<file path="src/rtl/pulse_width_decoder.sv">
// pulse_width_decoder
// Qualifies and measures high pulses on an asynchronous pulse line, rejects
// pulses outside [min_width, max_width] and counts the accepted ones over a
// programmable gate window.
//
// Ports:
//   clk           system clock, rising edge
//   rst_n         synchronous active-low reset
//   pulse_in      asynchronous pulse line, active high
//   min_width     minimum accepted width in clocks
//   max_width     maximum accepted width in clocks (0 = no upper limit)
//   gate_len      gate window length in clocks (0 = gating disabled)
//   clr           synchronous soft clear, same effect as reset
//   width_out     width of the last accepted pulse
//   width_valid   one-cycle strobe, width_out updated
//   reject_short  one-cycle strobe, pulse ended below min_width
//   reject_long   one-cycle strobe, pulse exceeded max_width
//   count_out     accepted-pulse count of the last completed gate
//   count_valid   one-cycle strobe at gate end
//   busy          high while measuring or waiting for the line to go low
module pulse_width_decoder #(
  parameter int unsigned CNT_W       = 32,
  parameter int unsigned SYNC_STAGES = 2
) (
  input  logic             clk,
  input  logic             rst_n,
  input  logic             pulse_in,
  input  logic [CNT_W-1:0] min_width,
  input  logic [CNT_W-1:0] max_width,
  input  logic [CNT_W-1:0] gate_len,
  input  logic             clr,
  output logic [CNT_W-1:0] width_out,
  output logic             width_valid,
  output logic             reject_short,
  output logic             reject_long,
  output logic [CNT_W-1:0] count_out,
  output logic             count_valid,
  output logic             busy
);

  localparam logic [CNT_W-1:0] CNT_MAX = '1;

  typedef enum logic [1:0] {
    IDLE     = 2'd0,
    MEASURE  = 2'd1,
    WAIT_LOW = 2'd2
  } state_t;

  state_t                 state;
  state_t                 state_nx;
  logic [SYNC_STAGES-1:0] sync;
  logic                   s;
  logic                   s_d;
  logic [CNT_W-1:0]       wcnt;
  logic [CNT_W-1:0]       wcnt_nx;
  logic [CNT_W-1:0]       gate_cnt;
  logic [CNT_W-1:0]       acc;
  logic [CNT_W-1:0]       acc_nx_c;
  logic                   accept_c;
  logic                   short_c;
  logic                   long_c;
  logic                   soft_rst;
  logic                   gate_end_c;

  assign soft_rst = !rst_n || clr;
  assign s        = sync[SYNC_STAGES-1];

  // Input synchroniser; presets to 1 so a line held high through reset
  // never looks like a fresh rising edge.
  always_ff @(posedge clk) begin
    if (soft_rst) begin
      sync <= '1;
      s_d  <= 1'b1;
    end else begin
      sync <= {sync[SYNC_STAGES-2:0], pulse_in};
      s_d  <= s;
    end
  end

  // State and width counter registers
  always_ff @(posedge clk) begin
    if (soft_rst) begin
      state <= WAIT_LOW;
      wcnt  <= '0;
    end else begin
      state <= state_nx;
      wcnt  <= wcnt_nx;
    end
  end

  // Next-state, width counting and pulse classification
  always_comb begin
    state_nx = state;
    wcnt_nx  = wcnt;
    accept_c = 1'b0;
    short_c  = 1'b0;
    long_c   = 1'b0;
    case (state)
      IDLE: begin
        if (s && !s_d) begin
          state_nx = MEASURE;
          wcnt_nx  = CNT_W'(1);
        end
      end
      MEASURE: begin
        if (s) begin
          if ((max_width != '0) && (wcnt == max_width)) begin
            long_c   = 1'b1;
            state_nx = WAIT_LOW;
          end else if (wcnt != CNT_MAX) begin
            wcnt_nx = wcnt + CNT_W'(1);
          end
        end else begin
          if (wcnt < min_width) begin
            short_c = 1'b1;
          end else begin
            accept_c = 1'b1;
          end
          state_nx = IDLE;
        end
      end
      WAIT_LOW: begin
        if (!s) begin
          state_nx = IDLE;
        end
      end
      default: begin
        state_nx = WAIT_LOW;
      end
    endcase
  end

  // Accumulator value including an accept in this cycle (saturating)
  always_comb begin
    acc_nx_c = acc;
    if (accept_c && (acc != CNT_MAX)) begin
      acc_nx_c = acc + CNT_W'(1);
    end
  end

  assign gate_end_c = (gate_len != '0) && (gate_cnt == (gate_len - CNT_W'(1)));

  // Gate window: closing cycle hands the running count (with any same-cycle
  // accept) to count_out and restarts from zero.
  always_ff @(posedge clk) begin
    if (soft_rst) begin
      gate_cnt    <= '0;
      acc         <= '0;
      count_out   <= '0;
      count_valid <= 1'b0;
    end else begin
      count_valid <= 1'b0;
      if (gate_len == '0) begin
        gate_cnt <= '0;
        acc      <= acc_nx_c;
      end else if (gate_end_c) begin
        gate_cnt    <= '0;
        acc         <= '0;
        count_out   <= acc_nx_c;
        count_valid <= 1'b1;
      end else begin
        gate_cnt <= gate_cnt + CNT_W'(1);
        acc      <= acc_nx_c;
      end
    end
  end

  // Registered pulse outputs
  always_ff @(posedge clk) begin
    if (soft_rst) begin
      width_out    <= '0;
      width_valid  <= 1'b0;
      reject_short <= 1'b0;
      reject_long  <= 1'b0;
      busy         <= 1'b1;
    end else begin
      width_valid  <= accept_c;
      reject_short <= short_c;
      reject_long  <= long_c;
      busy         <= (state_nx != IDLE);
      if (accept_c) begin
        width_out <= wcnt;
      end
    end
  end

endmodule

</file>
<file path="config.mk">
export PLATFORM = ihp-sg13g2
export DESIGN_NAME = pulse_width_decoder
export DESIGN_NICKNAME = d
export VERILOG_FILES = /design/src/rtl/pulse_width_decoder.sv
export SDC_FILE = /design/constraint.sdc
export NUM_CORES = 1
export LEC_CHECK = 0
export ABC_CLOCK_PERIOD_IN_PS = 2600
export BUFFER_PORTS_ARGS = -buffer_cell sg13g2_buf_2
export CAP_MARGIN = 20
export CORE_AREA = 20 20 276 279
export DETAILED_ROUTE_END_ITERATION = 10
export DIE_AREA = 0 0 296 299
export SLEW_MARGIN = 5
export SYNTH_ARGS = -nofsm -noshare
export SYNTH_HDL_FRONTEND = slang
export SYNTH_SLANG_ARGS = --single-unit
</file>
<file path="constraint.sdc">
create_clock -name clk -period 2.6 [get_ports clk]
set_input_delay 0.13 -clock clk [delete_from_list [all_inputs] [get_ports clk]]
set_output_delay 0.13 -clock clk [all_outputs]
set_load 0.005 [all_outputs]
</file>
Word-level counts from Yosys, hierarchy flattened
Index checks and enable logic that the tools add are counted.

word-level totals
  input bits = 100
  logic and storage cells = 69
  bits in registers = 170
  output and inout bits = 69

operators by class
  add/subtract/negate cells = 4
  bitwise operators = 3
  equality and inequality tests = 10
  $lt $le $gt $ge = 1
  multiplexer cells = 19
  reduce and logical (&&, ||, !) cells = 19

operators by type and width
  kind                                                                    count
  32-bit two-way mux                                                      7
  32-bit by 1-bit adder with 32-bit output (second input constant)        3
  32-bit equality test                                                    2
  32-bit inequality test (second input constant)                          2
  32-bit one-hot mux with 2 select lines                                  1
  32-bit nonzero test                                                     2
  32-bit logical NOT                                                      1
  32-bit less-than comparator                                             1
  32-bit by 1-bit subtractor with 32-bit output (second input constant)   1
  3-bit OR reduction                                                      3
  2-bit two-way mux                                                       4
  2-bit inequality test (second input constant)                           4
  1-bit two-way mux                                                       6
  2-bit one-hot mux with 3 select lines                                   1
  5-bit AND reduction                                                     1
  1-bit logical AND                                                       4
  2-bit nonzero test                                                      2
  1-bit inverter                                                          3
  2-bit by 1-bit equality test with 1-bit output (second input constant)  1
  2-bit equality test (second input constant)                             1
  1-bit logical NOT                                                       2
  2-bit logical NOT                                                       1
  2-bit AND reduction                                                     1
  2-bit OR reduction                                                      1
  1-bit logical OR                                                        1

Longest topological paths before layout
Gate-level depths: netlist (run 1).

  word-level depth = 8
  mapped depth = 15
  gate-level depth less buffers = 9

Least setup slack after synthesis (run 1)
No wires, ideal clock.

  path kind = input to register
  start point = input gate_len[12]
  end point = register count_out[0]
  arrival time = 1752 ps
  buffers on the path = 4
  library setup time = 126 ps
  path slack = 722 ps
  stages on the path = 13
  data required time = 2474 ps
  path through = buf_2 > nor4_1 > nand4_1 > buf_4 > buf_16 > nor4_2 > xor2_1 > a21o_1 > nand3_1 > nor4_2 > buf_8 > nor2b_2 > a21oi_1

between the ends
  cells in the longest elaborated chain, start to end = 4
  elaborated cells on any way between the ends = 7
  classes of those cells = add/sub: 1; eq/ne: 1; bitwise: 1; reduce/logical: 4

RTL lines
  element                                        line  RTL
  from (decl)                                    30    input logic [CNT_W-1:0] gate_len,
  32-bit by 1-bit subtractor with 32-bit output  141   assign gate_end_c = (gate_len != '0) && (gate_cnt == (gate_len - CNT_W'(1)));
  32-bit equality test                           141
  1-bit logical AND                              141
  2-bit AND reduction (no source line) *         -
  to (signal assigned)                           159   count_out <= acc_nx_c;
  to (decl)                                      36    output logic [CNT_W-1:0] count_out,

Every way passes the cells marked *; elsewhere a longest branch is shown, timed or not.
A chain may end at the register's enable or synchronous reset.

Final worst setup path (run 1)
  start point = register wcnt[18]
  end point = register count_out[1]

between the ends
  cells in the longest elaborated chain, start to end = 6

RTL lines
  element                      line  RTL
  from (decl)                  54    logic [CNT_W-1:0] wcnt;
  from (signal assigned)       87    wcnt <= wcnt_nx;
  32-bit less-than comparator  114   if (wcnt < min_width) begin
  1-bit two-way mux            114
  1-bit two-way mux            106   if (s) begin
  1-bit two-way mux            98    case (state)
  1-bit logical AND            136   if (accept_c && (acc != CNT_MAX)) begin
  32-bit two-way mux           136

No other way between the ends.

==> results.md, run 1 <==
* Largest net degree at the start of global routing at 17
* Share of layout cells above drive strength 1 at 0.1646
* Final setup vio count at 0
* Mapped Avg Cell Area at 15.44 um2
* DP Wirelength at 36.02 mm
* Net Sw Frac at 0.1593
* Placed cells at 1568
* Crit end category: register
* Buf/Inv on CP at 3
* PortBufs at 168
* Vias per std cell at 5.775
* Die extent in y at 299 um
* Setup crit start kind: register
* Avg WL per Cell at 27.19 um
* Die area at 88500 um2
* Pins over their fanout limit at 1
* Clk pin slew, worst setup/hold paths at 0.03 ns
* CTS tree: done
* Worst-Skew Late Latency at 0.38 ns
* Clock power share at 0.420
* Final WL at 44.26 mm
* Final worst path period need at 2.299 ns
* Comb pwr share at 0.036
* Area growth syn-to-layout at 19.87%
* Mux contribution to synthesized area at 0.02150
* CTS H-tree depth at 5
* Layout Cells excl Fill at 1628
* IO Count at 169
* Max Fclk at 435.1 MHz
* WHS at 0.06934 ns
* Final period util at 0.8840
* Row count at 67
* Setup Crit Path Kind: reg -> reg
* CP required at 2.86 ns
* P per Cell Area at 279.7 nW/um2
* Vias in the first global route at 9487
* First-pass GRT wire length at 67.03 mm
* Nets@finish at 1720
* Metal4 wire len at 930 um
* WP data arrival at 2.56 ns
* Yosys top cell by area: dfrbpq_1
* WL Metal2 at 23.04 mm
* Hold path start: rst_n
* Total congestion overflow at 0
* FF+latch count, synth at 170
* RePlAce Congestion at 0.6038
* Failing checks: max-fanout violations
* Share of the synthesized area in the top cell type at 0.4291
* Antenna violations before repair at 0
* Gate Count Post-Synth at 1257
* Yosys warning total at 1
* Top delay family on crit path: simple AND/OR/NAND/NOR gates
* Clk buf depth at 3
* Slew HR at 0.7833
* Clock sink total at 170
* Die X at 296 um
* Int Pwr at 5.468 mW
* Compound-Gate Fraction of Synth Area at 0.1151
* Largest family of logic cells by synthesized area: simple AND/OR/NAND/NOR gates
* CTS buffer count at 49
* Final setup TNS at 0 ns
* Total number of vias at 9401
* Metal3 wire len at 20.29 mm
* Crit path largest cell delay at 0.28 ns
* LEAKAGE at 2697 nW
* Hold Crit Class: in -> reg
* DRC violations left at 0
* Post-DRT Antenna Nets at 0
* Final slew viol count at 0
* Worst vdd rail ir drop at 0.006616 V
* CP Max Fanout at 8
* CTS root buf: buf_8
* P_sw at 1.036 mW
* Taps Inserted at 0
* Hold EP: wcnt[6]$_SDFFE_PP0P_
* Hold Crit Depth at 3
* Worst Skew at 0.01708 ns
* R2R Path Start: wcnt[18]$_SDFFE_PP0P_
* Seq pwr share at 0.543
* Gr usage total at 0.06521
* Sequential element share of the synthesized area at 0.4291
* RSZ-0062 raised after global routing: false
* Path depth of the worst reg2reg path at 12
* Max cap viols at 0
* Most area-consuming cells after synthesis: dfrbpq_1 (43%), nor2_1 (5.0%), xor2_1 (4.9%), xnor2_1 (4.5%), o21ai_1 (4.2%)
* Starting density of the core at 0.2995
* R2R setup slack at 0.30 ns
* Worst R2R End: count_out[1]$_SDFFE_PP0P_
* Area of the mapped netlist at 19410 um2
* Core Box Area at 64790 um2
* Status: complete, but fails checks
* # diodes at 0
* DRT iter0 DRCs at 512
* XOR/XNOR Fraction of Synth Area at 0.09424
* Library cells used by synthesis at 36
* Top FF cell, synth: dfrbpq_1
* Post-CTS setup buffers at 0
* Highest routing layer actually used: Metal4
* Cells along the critical path: xnor2_1, nand4_1, nor4_1, a221oi_1, nor4_1, a22oi_1, buf_4, buf_1, buf_1, nor3_1, xnor2_1, a21oi_2
* Fin. Hold Viols at 0
* DRT Pass-1 Iters at 4
* Simple-Gate Fraction of Synth Area at 0.2639
* CP max-delay cell: dfrbpq_1
* Layout Utilization at 0.3590
* Worst slew pin tran at 0.5432 ns
[metrics by stage]
step	total power [mW]	cell area [um2]	setup slack, ns
floorplan	3.700	20630	0.7220
global placement	3.793	21690	0.1281
detailed placement	3.797	21690	0.09381
CTS	6.563	23260	0.3062
global route	6.714	23260	0.03049
finish	6.507	23260	0.3015
[worst min-delay path, cell delays in order]
cell and delay [ns]:
buf_2 0.06, nand2b_1 0.15, a21oi_1 0.06
[synth_stat cells (all sizes together), types with 12 or more instances]
library cell,number
a21oi,87
dfrbpq,170
nor2,135
xor2,66
nor4,47
nand2b,56
nand2,58
nand3,35
nor3,43
xnor2,60
nor2b,36
and2,35
inv,49
or2,27
a22oi,17
a221oi,12
o21ai,89
nand4,41
mux2,23
buf,117
[repair_timing]
action                    4_1_cts  5_1_grt
hold buffers                    1        0
gates resized for setup         0        0
hold endpoints to repair        1        0
[worst max path at each step]
| stage | start | to | depth (start not counted) |
|---|---|---|---|
| after floorplan | gate_len[12] | count_out[0]$_SDFFE_PP0P_ | 13 |
| after global placement | gate_len[7] | gate_cnt[3]$_SDFF_PP0_ | 14 |
| after detailed placement | gate_len[7] | gate_cnt[11]$_SDFF_PP0_ | 14 |
| after CTS | wcnt[18]$_SDFFE_PP0P_ | count_out[6]$_SDFFE_PP0P_ | 11 |
| after global routing | wcnt[19]$_SDFFE_PP0P_ | count_out[6]$_SDFFE_PP0P_ | 11 |
| final | wcnt[18]$_SDFFE_PP0P_ | count_out[1]$_SDFFE_PP0P_ | 12 |
[power groups by stage]
stage / sequential (mW) / combinational (mW) / clock, mW
2_1_floorplan: 3.57 / 0.134 / 0
6_report: 3.54 / 0.237 / 2.73
5_1_grt: 3.53 / 0.263 / 2.92
3_5_place_dp: 3.57 / 0.231 / 0
4_1_cts: 3.53 / 0.233 / 2.80
3_3_place_gp: 3.57 / 0.226 / 0
[logic make-up (layout without fill, tap and decap cells)]
family                    count (synthesis)  in the layout
buffers and inverters                   166            368
other                                     1            170
AOI/OAI and AO/OA                       214            214
muxes                                    23             23
and+or+nand+nor                         557            557
xor gates and xnor gates                126            126
DFF                                     170            170
[state kept, by name, indices dropped and copies added (netlist names)]
| signal | flops |
|---|---|
| acc | 32 |
| width_out | 32 |
| busy | 1 |
| width_valid | 1 |
| gate_cnt | 32 |
| reject_short | 1 |
| count_out | 32 |
| count_valid | 1 |
| reject_long | 1 |
| state | 2 |
| s_d | 1 |
| wcnt | 32 |
| sync | 2 |
[layout by cell type, fill, tap and decap left out, drive strengths merged, types with 10 or more instances in the layout]
cell type / synthesis / routed
buf: 117 / 308
dfrbpq: 170 / 170
tiehi: 1 / 170
nor2: 135 / 135
o21ai: 89 / 89
a21oi: 87 / 87
xor2: 66 / 66
xnor2: 60 / 60
inv: 49 / 59
nand2: 58 / 58
nand2b: 56 / 56
nor4: 47 / 47
nor3: 43 / 43
nand4: 41 / 41
nor2b: 36 / 36
and2: 35 / 35
nand3: 35 / 35
or2: 27 / 27
mux2: 23 / 23
a22oi: 17 / 17
a221oi: 12 / 12
and4: 11 / 11
or3: 10 / 10
[area by class of cell]
type	count	area, um2
clock buffers	49	1504
clock inverters	10	54.43
fillers	4187	41530
inverters	49	266.7
multi-input cells	920	9602
flip-flops and latches	170	8328
tie cells	170	1234
repair buffers	260	2273
[metal layers]
| metal | global-route usage | up-vias |
|---|---|---|
| Metal1 | - | 4977 |
| Metal2 | 0.1578 | 4241 |
| Metal3 | 0.1074 | 183 |
| Metal4 | 0.0008758 | 0 |
| Metal5 | 0 | - |
No activity file was read; power rests on OpenSTA's default activity.
==> run 2: changes to the inputs <==
- BUFFER_PORTS_ARGS: -buffer_cell sg13g2_buf_2 -> -buffer_cell sg13g2_buf_4
==> run 2 against run 1 <==
Effect of this change:
- the flow still finishes with violations (max-fanout violations)
- sequential power about the same
- count of clock-buffer cells in the layout unchanged
- die area unchanged
- total power up 1.3%
- largest cell class unchanged
==> results.md, run 2 (synthesis gave the netlist of run 1 again) <==
* Final WL at 45.43 mm (+2.6%)
* Worst R2R End: width_out[23]$_SDFFE_PP0P_
* Vias per std cell at 5.817 (+0.74%)
* Avg WL per Cell at 27.89 um (+2.6%)
* Pins over their fanout limit at 1 (unchanged)
* Number of cells on the critical path at 12 (unchanged)
* CP required at 2.86 ns (about the same)
* First-pass GRT wire length at 69.26 mm (+3.3%)
* Final period util at 0.9327 (+0.04867)
* Vias in the first global route at 9752 (+2.8%)
* Total congestion overflow at 0 (unchanged)
* LEAKAGE at 2663 nW (-1.3%)
* DP Wirelength at 36.77 mm (+2.1%)
* Core Box Area at 64790 um2 (unchanged)
* Gr usage total at 0.06716 (+0.001948)
* Cells along the critical path: nand2b_1, nor2b_1, o21ai_1, a221oi_1, nand4_1, a22oi_1, buf_1, buf_1, buf_1, buf_4, mux2_1, and2_1
* Antenna violations before repair at 0 (unchanged)
* Nets@finish at 1721 (+0.058%)
* Area growth syn-to-layout at 24.88%
* Taps Inserted at 0 (unchanged)
* Commonest non-fill, non-tap cells in the layout: dfrbpq_1 (170), tiehi (170), buf_4 (170)
* Max Fclk at 412.4 MHz (-5.2%)
* Hold path start: rst_n
* CTS-repair resized insts at 0 (unchanged)
* Die extent in y at 299 um (unchanged)
* R2R setup slack at 0.17 ns (-0.13 ns)
* Hold Crit Depth at 3 (unchanged)
* Crit end category: register
* Fin. Hold Viols at 0 (unchanged)
* Clock sink total at 170 (unchanged)
* Grt Metal3 use at 0.1103 (+0.002919)
* Crit path largest cell delay at 0.38 ns (+0.10 ns)
* Hold Crit Class: in -> reg
* # diodes at 0 (unchanged)
* Setup Crit Path Kind: reg -> reg
* Share of layout cells above drive strength 1 at 0.1651 (+0.0005128)
* DRT Pass-1 Iters at 5 (+1)
* Top delay family on crit path: simple AND/OR/NAND/NOR gates
* Worst Skew at 0.01004 ns (-0.007041 ns)
* Slew HR at 0.8046 (+0.02128)
* R2R Path Start: wcnt[13]$_SDFFE_PP0P_
* Worst vdd rail ir drop at 0.002757 V (-58%)
* Final setup vio count at 0 (unchanged)
* Buf/Inv on CP at 4 (+1)
* IO Count at 169 (unchanged)
* Failing checks: max-fanout violations
* Largest net degree at the start of global routing at 17 (unchanged)
* CP max-delay cell: nand4_1
* DRT iter0 DRCs at 480 (-6.3%)
* Die X at 296 um (unchanged)
* Fin area at 24230 um2 (+4.2%)
* CP Max Fanout at 8 (unchanged)
* P per Cell Area at 271.9 nW/um2 (-2.8%)
* CTS H-tree depth at 5 (unchanged)
* Critical path's most frequent cell: buf_1
* Worst slew pin tran at 0.4899 ns (-0.05334 ns)
* Most Crowded Layer GR: Metal2
* Status: complete, but fails checks
* WHS at 0.05489 ns (-0.01445 ns)
* Clk pin slew, worst setup/hold paths at 0.03 ns (about the same)
* Die area at 88500 um2 (unchanged)
* Row count at 67 (unchanged)
* PortBufs at 168 (unchanged)
* CTS root buf: buf_8
* Post-DRT Antenna Nets at 0 (unchanged)
* RePlAce Congestion at 0.5958 (-1.3%)
* Final slew viol count at 0 (unchanged)
* Max cap viols at 0 (unchanged)
* Path depth of the worst reg2reg path at 12 (unchanged)
* Post-DP Area at 22620 um2 (+4.3%)
* Metal4 GRT Util at 0.0007299 (-0.0001460)
* WP data arrival at 2.68 ns (+0.12 ns)
* CTS tree: done
* Total number of vias at 9476 (+0.80%)
* Clk buf depth at 3 (unchanged)
* Setup crit start kind: register
* DRC violations left at 0 (unchanged)
* Worst-Skew Late Latency at 0.38 ns (about the same)
* GR Util Metal2 at 0.1630 (+0.005255)
* CTS buffer count at 49 (unchanged)
* Starting density of the core at 0.2995 (unchanged)
* Hold EP: wcnt[6]$_SDFFE_PP0P_
* Final worst path period need at 2.425 ns (+0.1265 ns)
* Final setup TNS at 0 ns (unchanged)
* RSZ-0062 raised after global routing: false
## run 2: repair_timing
action / CTS / global route
hold buffers: 1 / 0
pin swaps: 1 / 2
endpoints found under the setup margin: 1 / 18
endpoints found under the hold margin: 1 / 0
setup buffers: 0 / 5
## run 2: area by class of cell
| cell class | instances | area [um2] |
|---|---|---|
| fill | 4116 | 40560 |
| multi-input combinational | 920 | 9602 |
| sequential | 170 | 8328 |
| timing repair buffer | 261 | 3246 |
| clock buffer | 49 | 1504 |
| tie | 170 | 1234 |
| inverter | 49 | 266.7 |
| clock inverter | 10 | 54.43 |
## run 2: how the worst max path moves through the flow
stage	startpoint	to
2_1_floorplan	gate_len[12]	count_out[0]$_SDFFE_PP0P_
3_3_place_gp	wcnt[19]$_SDFFE_PP0P_	width_out[9]$_SDFFE_PP0P_
3_5_place_dp	wcnt[19]$_SDFFE_PP0P_	width_out[16]$_SDFFE_PP0P_
4_1_cts	wcnt[19]$_SDFFE_PP0P_	width_out[16]$_SDFFE_PP0P_
5_1_grt	wcnt[19]$_SDFFE_PP0P_	width_out[17]$_SDFFE_PP0P_
6_report	wcnt[13]$_SDFFE_PP0P_	width_out[23]$_SDFFE_PP0P_
## run 2: through the flow
step / cells / setup WS (ns) / power, mW / util
after floorplan: 1426 / 0.7220 / 3.700 / -
after global placement: 1564 / 0.02925 / 3.831 / 0.3491
after detailed placement: 1564 / 0.009202 / 3.835 / 0.3491
after CTS: 1624 / 0.01191 / 6.615 / 0.3734
after global routing: 1629 / 0.01709 / 6.760 / 0.3740
final: 1629 / 0.1749 / 6.588 / 0.3740
## run 2: worst reg2reg max path, stage delays in order, from the launching register on
cell and delay, ns:
dfrbpq_1 0.26, nand2b_1 0.13, nor2b_1 0.14, o21ai_1 0.11
a221oi_1 0.16, nand4_1 0.38, a22oi_1 0.29, buf_1 0.12
buf_1 0.13, buf_1 0.17, buf_4 0.16, mux2_1 0.16
and2_1 0.08
## run 2: per-layer routing
layer | vias to the layer above | routed length (um)
Metal2 | 4312 | 23660
Metal3 | 174 | 20710
Metal1 | 4988 | -
Metal4 | 2 | 1057
Metal5 | - | 1
## run 2: power by group
part | switching (mW) | internal, mW
clock network | 0.939 | 1.84
logic | 0.142 | 0.132
registers | 0.00191 | 3.53
total | 1.08 | 5.50
==> run 3: changes to the inputs <==
- CORE_AREA: 20 20 276 279 -> 20 20 285 288
- DIE_AREA: 0 0 296 299 -> 0 0 305 308
- SKIP_LAST_GASP: unset -> 1
==> run 3 against run 2 <==
Effect of this change:
- core utilization decreased by 2.8 points
- clock power barely moved
- total power down 0.43%
- the flow still finishes with violations (max-fanout violations)
==> results.md, run 3 (synthesis gave the netlist of run 1 again) <==
* Status: complete, but fails checks
* Failing checks: max-fanout violations
* # diodes at 0 (unchanged)
* Seq pwr share at 0.539 (+0.003)
* Fin. Hold Viols at 0 (unchanged)
* P_sw at 1.053 mW (-2.7%)
* Clk pin slew, worst setup/hold paths at 0.03 ns (about the same)
* CTS tree: done
* CP required at 2.85 ns (about the same)
* Nets@finish at 1720 (-0.058%)
* P per Cell Area at 271.0 nW/um2 (-0.32%)
* CTS root buf: buf_8
* First-pass GRT wire length at 69.16 mm (-0.14%)
* Starting density of the core at 0.2773 (-0.02220)
* Fin area at 24210 um2 (-0.11%)
* PortBufs at 168 (unchanged)
* Vias in the first global route at 9688 (-0.66%)
* DRT Pass-1 Iters at 4 (-1)
* Final worst path period need at 2.296 ns (-0.1292 ns)
* RSZ-0062 raised after global routing: false
* Post-DP Area at 22630 um2 (about the same)
* Area growth syn-to-layout at 24.74%
* Post-DRT Antenna Nets at 0 (unchanged)
* Die X at 305 um (+3.0%)
* RePlAce Congestion at 0.5461 (-8.3%)
* CTS H-tree depth at 5 (unchanged)
* R2R Path Start: wcnt[19]$_SDFFE_PP0P_
* Final setup vio count at 0 (unchanged)
* Int Pwr at 5.504 mW (about the same)
* Final WL at 45.94 mm (+1.1%)
* End of the critical path: count_out[6]$_SDFFE_PP0P_
* Worst slew pin tran at 0.4526 ns (-0.03727 ns)
* DRT iter0 DRCs at 388 (-19%)
* CP Max Fanout at 8 (unchanged)
* DRC violations left at 0 (unchanged)
* Worst vdd rail ir drop at 0.003354 V (+22%)
* CTS buffer count at 49 (unchanged)
* Clock power share at 0.419 (-0.003)
* Row count at 70 (+4.5%)
* Hold Crit Class: in -> reg
* Taps Inserted at 0 (unchanged)
* Clock sink total at 170 (unchanged)
* Gr usage total at 0.06408 (-0.003077)
* R2R setup slack at 0.30 ns (+0.13 ns)
* Worst Skew at 0.01115 ns (+0.001107 ns)
* Net Sw Frac at 0.1606 (-0.003785)
* Max cap viols at 0 (unchanged)
* Die area at 93940 um2 (+6.1%)
* Antenna violations before repair at 0 (unchanged)
* Worst-Skew Late Latency at 0.39 ns (about the same)
* Share of layout cells above drive strength 1 at 0.1683 (+0.003173)
* Pins over their fanout limit at 1 (unchanged)
* Final period util at 0.8830 (-0.04970)
* Post-CTS setup buffers at 0 (unchanged)
* DP Wirelength at 37.47 mm (+1.9%)
* Setup Crit Path Kind: reg -> reg
* Path depth of the worst reg2reg path at 11 (-1)
* Worst R2R End: count_out[6]$_SDFFE_PP0P_
* Setup crit start kind: register
* Final setup TNS at 0 ns (unchanged)
* Total number of vias at 9389 (-0.92%)
* Layout Utilization at 0.3459 (-0.02811)
* CTS-repair resized insts at 0 (unchanged)
* LEAKAGE at 2986 nW (+12%)
* Final slew viol count at 0 (unchanged)
* Worst setup path start: wcnt[19]$_SDFFE_PP0P_
* Vias per std cell at 5.767 (-0.86%)
* Max Fclk at 435.6 MHz (+5.6%)
* WP data arrival at 2.55 ns (-0.13 ns)
* Clk buf depth at 3 (unchanged)
* Total congestion overflow at 0 (unchanged)
* Largest net degree at the start of global routing at 17 (unchanged)
* Core Box Area at 69980 um2 (+8.0%)
* Crit end category: register
* Avg WL per Cell at 28.22 um (+1.2%)
* IO Count at 169 (unchanged)
* Commonest non-fill, non-tap cells in the layout: dfrbpq_1 (170), tiehi (170), buf_4 (170)
* Slew HR at 0.8195 (+0.01487)
* Comb pwr share at 0.042 (about the same)
* Die extent in y at 308 um (+3.0%)
==> run 3: cell count changes in the layout (fill, tap and decap cells not counted) <==
| cell | change |
|---|---|
| buf_2 | +7 |
| buf_8 | -2 |
| buf_1 | -6 |
==> run 3: metrics by stage <==
stage / setup WS, ns / total power, mW / hold slack [ns] / cells
global placement: 0.2062 / 3.833 / 0.2602 / 1568
CTS: 0.2865 / 6.600 / 0.1101 / 1628
finish: 0.3042 / 6.560 / 0.09881 / 1628
global route: 0.1080 / 6.738 / 0.1210 / 1628
floorplan: 0.7220 / 3.700 / 0.2268 / 1426
detailed placement: 0.1530 / 3.837 / 0.2592 / 1568
==> run 3: layer usage <==
metal | GRT usage | wire length (um) | up-vias
Metal4 | 0.001008 | 1075 | 4
Metal2 | 0.1584 | 24370 | 4204
Metal3 | 0.1029 | 20470 | 199
Metal1 | - | - | 4982
Metal5 | 0 | 16 | -
==> run 3: final cells by class <==
class | count | area, um2
multi-input cells | 920 | 9602
clock inverters | 10 | 54.43
repair buffers | 260 | 3219
flip-flops and latches | 170 | 8328
fillers | 4547 | 45770
inverters | 49 | 266.7
tie cells | 170 | 1234
clock buffers | 49 | 1504
==> run 3: timing repair <==
action                                 in CTS  in global routing
hold buffers                                1                  0
setup endpoints to repair                   0                  0
endpoints found under the hold margin       1                  0
==> run 3: critical path, cell delays in order (launching register included) <==
cell and delay [ns]:
dfrbpq_1 0.23, nand2b_1 0.13, nand3_1 0.10, nor4_1 0.32, a221oi_1 0.28, nor4_1 0.18, a22oi_1 0.11, buf_2 0.15
buf_1 0.16, nor4_1 0.22, xnor2_1 0.19, a21oi_2 0.09
==> run 3: worst min-delay path by stage <==
stage	startpoint	endpoint	cells after the start
2_1_floorplan	pulse_in	sync[0]$_SDFF_PP1_	1
6_report	rst_n	wcnt[17]$_SDFFE_PP0P_	3
5_1_grt	rst_n	wcnt[17]$_SDFFE_PP0P_	3
3_3_place_gp	sync[0]$_SDFF_PP1_	sync[1]$_SDFF_PP1_	1
3_5_place_dp	sync[0]$_SDFF_PP1_	sync[1]$_SDFF_PP1_	1
4_1_cts	rst_n	wcnt[17]$_SDFFE_PP0P_	3
==> run 3: power by group through the flow <==
stage | clock [mW] | sequential, mW | combinational (mW)
global route | 2.90 | 3.53 | 0.304
finish | 2.75 | 3.54 | 0.277
CTS | 2.79 | 3.53 | 0.273
floorplan | 0 | 3.57 | 0.134
detailed placement | 0 | 3.57 | 0.271
global placement | 0 | 3.57 | 0.266
